File: config.mk
export PLATFORM = asap7
export DESIGN_NAME = nand_nor_complement_bist_flat
export DESIGN_NICKNAME = d
export VERILOG_FILES = /design/src/rtl/nand_nor_complement_bist_if.sv /design/src/rtl/nand_nor_complement_bist.sv /design/src/flat_wrapper.sv
export SDC_FILE = /design/constraint.sdc
export NUM_CORES = 1
export LEC_CHECK = 0
export BUFFER_PORTS_ARGS = -buffer_cell BUFx2_ASAP7_75t_R
export CAP_MARGIN = 20
export CELL_PAD_IN_SITES_DETAIL_PLACEMENT = 1
export CELL_PAD_IN_SITES_GLOBAL_PLACEMENT = 1
export CORE_MARGIN = 2
export CORE_UTILIZATION = 46
export CORNER = TC
export DETAILED_ROUTE_END_ITERATION = 8
export PLACE_DENSITY = 0.93
export SYNTH_ARGS = -nofsm -noshare
export SYNTH_HDL_FRONTEND = slang
export SYNTH_SLANG_ARGS = --single-unit
File: constraint.sdc
# times in ps, capacitances in fF
create_clock -name clk -period 390 [get_ports clk]
set_input_delay 19.5 -clock clk [delete_from_list [all_inputs] [get_ports clk]]
set_output_delay 19.5 -clock clk [all_outputs]
set_load 0.5 [all_outputs]
File: src/rtl/nand_nor_complement_bist_if.sv
// Stimulus/response bundle between the BIST engine and the NAND/NOR/complement
// logic unit: master is the BIST side, slave is the controlling/unit side.
interface nand_nor_complement_bist_if #(
    parameter int ERR_W = 11
);
    logic             start;
    logic [3:0]       dut_A;
    logic [3:0]       dut_B;
    logic [1:0]       dut_Sel;
    logic [3:0]       dut_Out;
    logic             busy;
    logic             done;
    logic             pass;
    logic [ERR_W-1:0] error_count;
    logic             fail_valid;
    logic [9:0]       fail_vec;

    modport master (
        input  start, dut_Out,
        output dut_A, dut_B, dut_Sel, busy, done, pass, error_count, fail_valid, fail_vec
    );

    modport slave (
        output start, dut_Out,
        input  dut_A, dut_B, dut_Sel, busy, done, pass, error_count, fail_valid, fail_vec
    );
endinterface

File: src/rtl/nand_nor_complement_bist.sv
// Exhaustive {Sel,A,B} sweep BIST for the NAND/NOR/complement unit.
// Optional early stop on first mismatch: NAND_NOR_COMPLEMENT_BIST_STOP_ON_FAIL_EN.
module nand_nor_complement_bist #(
    parameter int SETTLE_CYCLES = 1,
    parameter int ERR_W         = 11
) (
    input  logic clk,
    input  logic rst,
    nand_nor_complement_bist_if.master bus
);

`ifdef NAND_NOR_COMPLEMENT_BIST_STOP_ON_FAIL_EN
    localparam bit STOP_ON_FAIL = 1'b1;
`else
    localparam bit STOP_ON_FAIL = 1'b0;
`endif

    localparam logic [3:0] LAST_HOLD = 4'(SETTLE_CYCLES - 1);

    typedef enum logic [1:0] {
        IDLE = 2'd0,
        RUN  = 2'd1,
        DONE = 2'd2
    } state_t;

    state_t           state;
    logic [9:0]       vec;
    logic [3:0]       hold;
    logic [ERR_W-1:0] err;
    logic [ERR_W-1:0] err_next;
    logic             busy;
    logic             done;
    logic             pass;
    logic             fail_valid;
    logic [9:0]       fail_vec;
    logic             mismatch;
    logic             last_hold;

    function automatic logic [3:0] golden(input logic [9:0] v);
        logic [1:0] sel;
        logic [3:0] a;
        logic [3:0] b;
        sel = v[9:8];
        a   = v[7:4];
        b   = v[3:0];
        case (sel)
            2'b00:   golden = ~(a & b);
            2'b01:   golden = ~(a | b);
            2'b10:   golden = ~a;
            default: golden = ~b;
        endcase
    endfunction

    function automatic logic [ERR_W-1:0] sat_inc(input logic [ERR_W-1:0] e);
        sat_inc = (e == {ERR_W{1'b1}}) ? e : e + 1'b1;
    endfunction

    always_comb begin
        mismatch  = (bus.dut_Out != golden(vec));
        last_hold = (hold == LAST_HOLD);
        err_next  = mismatch ? sat_inc(err) : err;
    end

    always_ff @(posedge clk or posedge rst) begin
        if (rst) begin
            state      <= IDLE;
            vec        <= '0;
            hold       <= '0;
            err        <= '0;
            busy       <= 1'b0;
            done       <= 1'b0;
            pass       <= 1'b0;
            fail_valid <= 1'b0;
            fail_vec   <= '0;
        end else begin
            case (state)
                IDLE, DONE: begin
                    if (bus.start) begin
                        state      <= RUN;
                        vec        <= '0;
                        hold       <= '0;
                        err        <= '0;
                        busy       <= 1'b1;
                        done       <= 1'b0;
                        pass       <= 1'b0;
                        fail_valid <= 1'b0;
                        fail_vec   <= '0;
                    end
                end
                RUN: begin
                    // Compare only once the vector has settled for its full hold time.
                    if (last_hold) begin
                        err <= err_next;
                        if (mismatch && !fail_valid) begin
                            fail_valid <= 1'b1;
                            fail_vec   <= vec;
                        end
                        if (vec == 10'h3FF || (STOP_ON_FAIL && mismatch)) begin
                            state <= DONE;
                            busy  <= 1'b0;
                            done  <= 1'b1;
                            pass  <= (err_next == '0);
                        end else begin
                            vec  <= vec + 10'd1;
                            hold <= '0;
                        end
                    end else begin
                        hold <= hold + 4'd1;
                    end
                end
                default: begin
                    state <= IDLE;
                    busy  <= 1'b0;
                    done  <= 1'b0;
                end
            endcase
        end
    end

    assign bus.dut_Sel     = vec[9:8];
    assign bus.dut_A       = vec[7:4];
    assign bus.dut_B       = vec[3:0];
    assign bus.busy        = busy;
    assign bus.done        = done;
    assign bus.pass        = pass;
    assign bus.error_count = err;
    assign bus.fail_valid  = fail_valid;
    assign bus.fail_vec    = fail_vec;

endmodule

File: src/flat_wrapper.sv
// flat-port wrapper written by rule: the top's interface ports become plain ports
module nand_nor_complement_bist_flat 
#(
    parameter int SETTLE_CYCLES = 1,
    parameter int ERR_W         = 11
)
  (clk, rst, bus_start, bus_dut_Out, bus_dut_A, bus_dut_B, bus_dut_Sel, bus_busy, bus_done, bus_pass, bus_error_count, bus_fail_valid, bus_fail_vec);
  nand_nor_complement_bist_if #(.ERR_W(ERR_W)) bus_i ();
  input  logic clk;
  input  logic rst;
  input wire logic [$bits(bus_i.start)-1:0] bus_start;
  input wire logic [$bits(bus_i.dut_Out)-1:0] bus_dut_Out;
  output wire logic [$bits(bus_i.dut_A)-1:0] bus_dut_A;
  output wire logic [$bits(bus_i.dut_B)-1:0] bus_dut_B;
  output wire logic [$bits(bus_i.dut_Sel)-1:0] bus_dut_Sel;
  output wire logic [$bits(bus_i.busy)-1:0] bus_busy;
  output wire logic [$bits(bus_i.done)-1:0] bus_done;
  output wire logic [$bits(bus_i.pass)-1:0] bus_pass;
  output wire logic [$bits(bus_i.error_count)-1:0] bus_error_count;
  output wire logic [$bits(bus_i.fail_valid)-1:0] bus_fail_valid;
  output wire logic [$bits(bus_i.fail_vec)-1:0] bus_fail_vec;
  assign bus_i.start = bus_start;
  assign bus_i.dut_Out = bus_dut_Out;
  assign bus_dut_A = bus_i.dut_A;
  assign bus_dut_B = bus_i.dut_B;
  assign bus_dut_Sel = bus_i.dut_Sel;
  assign bus_busy = bus_i.busy;
  assign bus_done = bus_i.done;
  assign bus_pass = bus_i.pass;
  assign bus_error_count = bus_i.error_count;
  assign bus_fail_valid = bus_i.fail_valid;
  assign bus_fail_vec = bus_i.fail_vec;
  nand_nor_complement_bist #(.SETTLE_CYCLES(SETTLE_CYCLES), .ERR_W(ERR_W)) u_core (.clk(clk), .rst(rst), .bus(bus_i));
endmodule
==> key figures, run 1 <==
Min path
  – Hold path start: bus_start
  – End point of the worst hold path: u_core.bus.done
  – Hold Path Stages: 4
  – HP Class: in2reg

STA
  – Relative slew slack: about half
  – Setup_tns: 0 ps
  – RSZ-0062 raised after global routing: no
  – Final Setup Violations: 0
  – Fin crit share: between 90% and 100%
  – Max Clk Rate: 2677 MHz
  – Worst Tran Pin Value: 163.7 ps
  – Pins Over Slew Limit: 0
  – Clk_skew: 5.812 ps
  – Post-route minimum period: 373.6 ps
  – Fin. Hold Viols: 0

Global routing
  – Overall Global Routing Usage: about 6%
  – First-pass GRT wire length: about 1300 um
  – GR M2 Demand/Resource: 12.67%
  – Largest net degree at the start of global routing: 22
  – GR Overflow Total: 0
  – M4 Resource Use GR: 1.281%
  – Top Usage Layer GRT: M3
  – Vias in the first global route: 2,578
  – Grt M3 use: 13.53%

Worst setup path
  – Reg-to-Reg End: u_core.bus.pass
  – Reg2reg setup slack: 16 ps
  – Crit path largest cell delay: 80 ps
  – Reg-to-Reg Start: u_core.vec[9]
  – Crit-path leading delay family: compound AO/OA/AOI/OAI gates
  – CP max stage cell: DFFASRHQNx1
  – Crit path launch type: register
  – Critical path cell sequence: BUFx3 -> XNOR2x2 -> AOI211x1 -> OA33x2 -> AO21x1 -> OAI22x1 -> OA221x2 -> AO22x2
  – Reg2reg path depth: 8
  – Worst Setup End Kind: register
  – Worst Path Required: roughly 430 ps
  – CP Max Fanout: 9
  – Bufs and invs on worst path: 1
  – Worst Path Class, Setup: reg2reg
  – WP data arrival: between 400 and 500 ps

Route
  – M3 WL: 451 um
  – DRC viols: 0
  – Via density: just under 7
  – M4 Wirelength: 62 um
  – DRT iter0 DRCs: 86
  – M2 Wirelength: 282 um
  – Via count: 2,812
  – Pre-antenna DRT Iters: 4
  – Total Wirelength: 824 um
  – WL/cell: 2.010 um
  – Antenna viol nets, final: 0

Finish
  – Most frequent cells in the layout: 49 x BUFx2, 39 x INVx1, 39 x DFFASRHQNx1, 39 x TIEHIx1, 28 x AO21x1
  – Nets: 352
  – # diodes: 0
  – Finished Core Util: 56.39%
  – Syn-to-layout area delta: 19.55%
  – Post-route insts no fill: just over 400
  – Most common cell after layout, fill and taps aside: BUFx2
  – Share of cells above drive strength 1: 31.50%

Floorplan
  – Die span in x: 12.80 um
  – # rows: 32
  – Core Area: 75.58 um^2
  – Initial core utilization: 47.16%
  – Chip Height: 12.80 um
  – Boundary pin count: 42
  – Die area: about 160 um^2

Placed design
  – Placed cell count: 397
  – Placer congestion estimate: 0.5643
  – DP Wirelength: 650.3 um
  – Port Buffers: 41

Clock network
  – CTS Buf Count: 5
  – Clk sinks: 39
  – Clock buffer depth: 2
  – CTS tree: built
  – Clk root buf: BUFx2
  – Clock Latency Late Sink: between 50 and 60 ps
  – H-tree levels: 2
  – Clock slew at reported path FFs: 36 ps

Pwr
  – Worst VDD drop: 2.790 mV
  – Leak: roughly 36 nW
  – Power Density: 7452 nW/um^2

Logic synthesis
  – Cells after Synth: approximately 260
  – Syn Area/Cell: 0.1361 um^2
  – Number of synthesis warnings: 1
  – Post-synthesis cell type count: 36
  – Synth Cell Area: 35.65 um^2
  – Sequential area share after synthesis: 41.47%
  – Synthesis-stage register bit count: 39

Run status
  – Status: finished clean

Run
  – MaxCap Viol Count: 0
[layout make-up]
class                           count  area [um^2]
Timing Repair Buffer               54        4.097
Clock buffer                        7       0.6415
Tie cell                           39        1.706
Sequential cell                    39        14.78
Tap cell                           64        1.866
Multi-Input combinational cell    167        17.73
Inverter                           39        1.706
Clock inverter                      1      0.08748
Fill cell                         589        32.97
[layer usage]
metal | vias to the layer above | part of all wire (%)
M1 | 1052 | -
M2 | 1558 | 34
M3 | 167 | 55
M4 | 35 | 7.5
M5 | 0 | 3.4
M6 | 0 | 0
M7 | - | 0
[registers in the layout (all words and copies together) (netlist names)]
register and cells:
u_core.bus.error_count 11, u_core.bus.done 1, u_core.vec 10, u_core.bus.fail_vec 10, u_core.bus.fail_valid 1, u_core.hold 4, u_core.bus.pass 1, u_core.state 1
[worst min-delay path: stages]
cell,delay [ps]
BUFx2,13
BUFx2,18
NOR2x1,8
AO21x1,19
[logic make-up (layout without fill, tap and decap cells)]
family	Yosys count	in the layout	share of synthesized area [%]
AO/OA/AOI/OAI	79	79	25.64
XOR/XNOR	5	5	2.249
buffers and inverters	55	101	8.671
flip-flops	39	39	41.47
other	1	39	0.1227
AND/OR/NAND/NOR	83	83	21.84
[timing repair]
action	CTS	global route
gates resized for setup	0	0
setup endpoints to repair	0	1
setup buffers	0	3
hold buffers	2	0
hold endpoints to repair	20	0
[worst max path at each step]
stage	from	endpoint	slack, ps	depth (start not counted)
6_report	u_core.vec[9]	u_core.bus.pass	16	8
5_1_grt	u_core.vec[9]	u_core.bus.pass	8	8
4_1_cts	u_core.vec[9]	u_core.bus.pass	3	7
3_5_place_dp	u_core.vec[9]	u_core.bus.pass	12	7
3_3_place_gp	u_core.vec[9]	u_core.bus.pass	19	7
2_1_floorplan	u_core.bus.error_count[3]	u_core.bus.pass	46	7
[cell usage after synthesis]
master	number	area share, %
AND2x2	8	2.0
AND3x1	14	3.4
AND4x1	3	0.86
AND5x1	11	3.6
AO21x1	28	6.9
AO21x2	1	0.29
AO22x2	1	0.41
AO32x1	3	0.98
AOI211x1	2	0.98
AOI21x1	5	1.6
AOI221x1	3	1.7
AOI22x1	3	1.2
BUFx2	11	2.2
BUFx3	2	0.49
BUFx4f	1	0.33
BUFx6f	2	0.82
DFFASRHQNx1	39	41
INVx1	39	4.8
NAND2x1	9	2.2
NAND2x2	1	0.41
NOR2x1	9	2.2
OA211x2	5	1.6
OA21x2	12	3.4
OA221x2	2	1.3
OA22x2	1	0.41
OA33x2	2	0.82
OAI21x1	7	2.3
OAI22x1	4	1.6
OR2x2	8	2.0
OR3x1	15	3.7
OR3x2	1	0.29
OR4x1	2	0.57
OR5x1	2	0.65
TIEHIx1	1	0.12
XNOR2x2	4	1.8
XOR2x2	1	0.45
[power breakdown]
part,total (mW),internal (mW),leakage [nW],switching [mW]
clock network,0.0674,0.0275,0.819,0.0399
registers,0.123,0.108,6.54,0.0147
logic,0.128,0.0656,28.3,0.0619
total,0.318,0.201,35.7,0.117
[per-stage QoR]
stage	worst slack (ps)	cell area, um^2	total power, mW	hold slack (ps)
floorplan	46.04	37.31	0.2166	32.41
global route	8.042	42.62	0.3300	1.319
global placement	19.43	41.48	0.2512	53.80
finish	16.45	42.62	0.3176	4.331
CTS	3.072	42.35	0.3196	2.738
detailed placement	11.99	41.48	0.2529	53.08
Power figures use the tool's default switching activity.
==> inputs of run 2 (changes only) <==
- CORE_ASPECT_RATIO: not set -> 0.6
- TNS_END_PERCENT: not set -> 10
==> key figures, run 2 (synthesized netlist as in run 1, its figures left out) <==
Worst setup path
  – Crit path launch type: register
  – Worst Path Class, Setup: reg2reg
  – CP Max Fanout: 9 (unchanged)
  – Worst Setup End Kind: register
  – Reg-to-Reg Start: u_core.vec[8]
  – Reg2reg setup slack: 23 ps (+6 ps)
  – Crit. Startpoint: u_core.vec[8]
  – WP data arrival: 407 ps (-6 ps)
  – Reg2reg path depth: 8 (unchanged)
  – Worst Path Required: 429 ps (about the same)

STA
  – Clk_skew: 3.257 ps (-2.555 ps)
  – Fin crit share: 94.19% (-1.6 points)
  – Fin. Hold Viols: 5 (+5)
  – Worst Tran Pin Value: 124.6 ps (-39.10 ps)
  – Post-route minimum period: 367.3 ps (-6.218 ps)
  – Max Clk Rate: 2722 MHz (+1.7%)
  – PnR worst setup slack: 22.67 ps (+6.218 ps)
  – Relative slew slack: 61.06% (+12 points)
  – Final Setup Violations: 0 (unchanged)
  – Hold_ws: -1.758 ps (-6.088 ps)
  – Setup_tns: 0 ps (unchanged)
  – RSZ-0062 raised after global routing: no
  – Pins Over Slew Limit: 0 (unchanged)

Pwr
  – Power Density: 7917 nW/um^2 (+6.2%)
  – Leak: 35.81 nW (+0.35%)
  – Total power draw: 0.3343 mW (+5.3%)
  – Worst VDD drop: 5.019 mV (+80%)

Route
  – Pre-antenna DRT Iters: 4 (unchanged)
  – Antenna viol nets, final: 0 (unchanged)
  – Via density: 7.309 (+6.6%)
  – Via count: 2,865 (+1.9%)
  – WL/cell: 2.202 um (+9.5%)
  – M3 WL: 389 um (-14%)
  – Total Wirelength: 863 um (+4.7%)
  – DRT iter0 DRCs: 74 (-14%)
  – M4 Wirelength: 105 um (+69%)
  – DRC viols: 0 (unchanged)
  – M2 Wirelength: 342 um (+21%)

Finish
  – Post-route insts no fill: 392 (-4.4%)
  – Share of cells above drive strength 1: 31.10% (-0.40 points)
  – Nets: 350 (-0.57%)
  – Fillers: 555 (-5.8%)
  – Most common cell after layout, fill and taps aside: BUFx2
  – # diodes: 0 (unchanged)
  – FF/Latch Area: 14.78 um^2 (unchanged)
  – Most frequent cells in the layout: 42 x BUFx2, 39 x INVx1, 39 x DFFASRHQNx1, 39 x TIEHIx1, 28 x AO21x1
  – Max FFs per register: 11 (unchanged)
  – Syn-to-layout area delta: 18.45%
  – Finished Core Util: 57.74% (+1.4 points)
  – Fin area: 42.22 um^2 (-0.92%)
  – Area occupied by multi-input gates: 17.73 um^2 (unchanged)

Clock network
  – Clk sinks: 39 (unchanged)
  – Clock buffer depth: 2 (unchanged)
  – H-tree levels: 2 (unchanged)
  – CTS tree: built
  – Clock slew at reported path FFs: 24 ps (-12 ps)
  – Clk root buf: BUFx4
  – CTS Buf Count: 5 (unchanged)
  – Clock Latency Late Sink: 56 ps (about the same)

Floorplan
  – Initial core utilization: 48.74% (+1.6 points)
  – Die area: 166.2 um^2 (+1.4%)
  – Core Area: 73.13 um^2 (-3.2%)
  – Die span in x: 15.36 um (+20%)
  – # rows: 24 (-25%)
  – Boundary pin count: 42 (unchanged)
  – Chip Height: 10.82 um (-16%)

Global routing
  – Overall Global Routing Usage: 6.317% (+0.20 points)
  – First-pass GRT wire length: 1338 um (+1.9%)
  – GR Overflow Total: 0 (unchanged)
  – Largest net degree at the start of global routing: 40 (+82%)
  – Vias in the first global route: 2,500 (-3.0%)

Placed design
  – DP Wirelength: 687.9 um (+5.8%)
  – Place WS: 27.83 ps (+15.84 ps)
  – Placed inst area: 41.19 um^2 (-0.70%)
  – Port Buffers: 41 (unchanged)
  – Placed cell count: 383 (-3.5%)
  – Placer congestion estimate: 0.5815 (+3.0%)

Run
  – MaxCap Viol Count: 0 (unchanged)

Min path
  – HP Class: in2async

Run status
  – Failing checks: hold timing
  – Status: complete, but fails checks
## run 2: path summary, 6_finish.rpt
| kind | to |
|---|---|
| worst max-delay path | u_core.bus.pass |
| worst min-delay path | u_core.bus.error_count[8] |
| worst max register to register | u_core.bus.pass |
| worst min register to register | u_core.hold[0] |
| max in group asynchronous | u_core.bus.error_count[0] |
| min in group clk | u_core.bus.done |
## run 2: worst max-delay path, stage by stage, from the launching register on
cell,delay [ps]
DFFASRHQNx1,76
BUFx3,34
OA21x2,27
AND2x2,20
OA33x2,56
AO21x1,56
OAI22x1,32
OA221x2,28
AO22x2,21
## run 2: layout make-up
class / instances / area share, %
Clock buffer: 7 / 2.106
Clock inverter: 1 / 0.1727
Inverter: 39 / 4.040
Multi-Input combinational cell: 167 / 41.99
Sequential cell: 39 / 35.01
Tap cell: 48 / 3.315
Tie cell: 39 / 4.040
Timing Repair Buffer: 52 / 9.323
## run 2: repair_timing
item | CTS | global route
setup endpoints to repair | 0 | 0
hold buffers | 1 | 0
resized for setup | 0 | 0
hold endpoints to repair | 1 | 0
setup buffers | 0 | 0
## run 2: power breakdown
part	switching, mW	leakage (nW)	internal, mW
registers	0.0149	6.54	0.108
logic	0.0622	28.1	0.0655
clock network	0.0398	1.22	0.0435
## run 2: routing by layer
layer,part of all wire (%),vias to the layer above,track usage [%]
M7,0,-,0
M2,40,1587,15.51
M6,0,0,0
M5,3.0,0,1.230
M3,45,199,11.93
M1,-,1048,-
M4,12,31,1.900
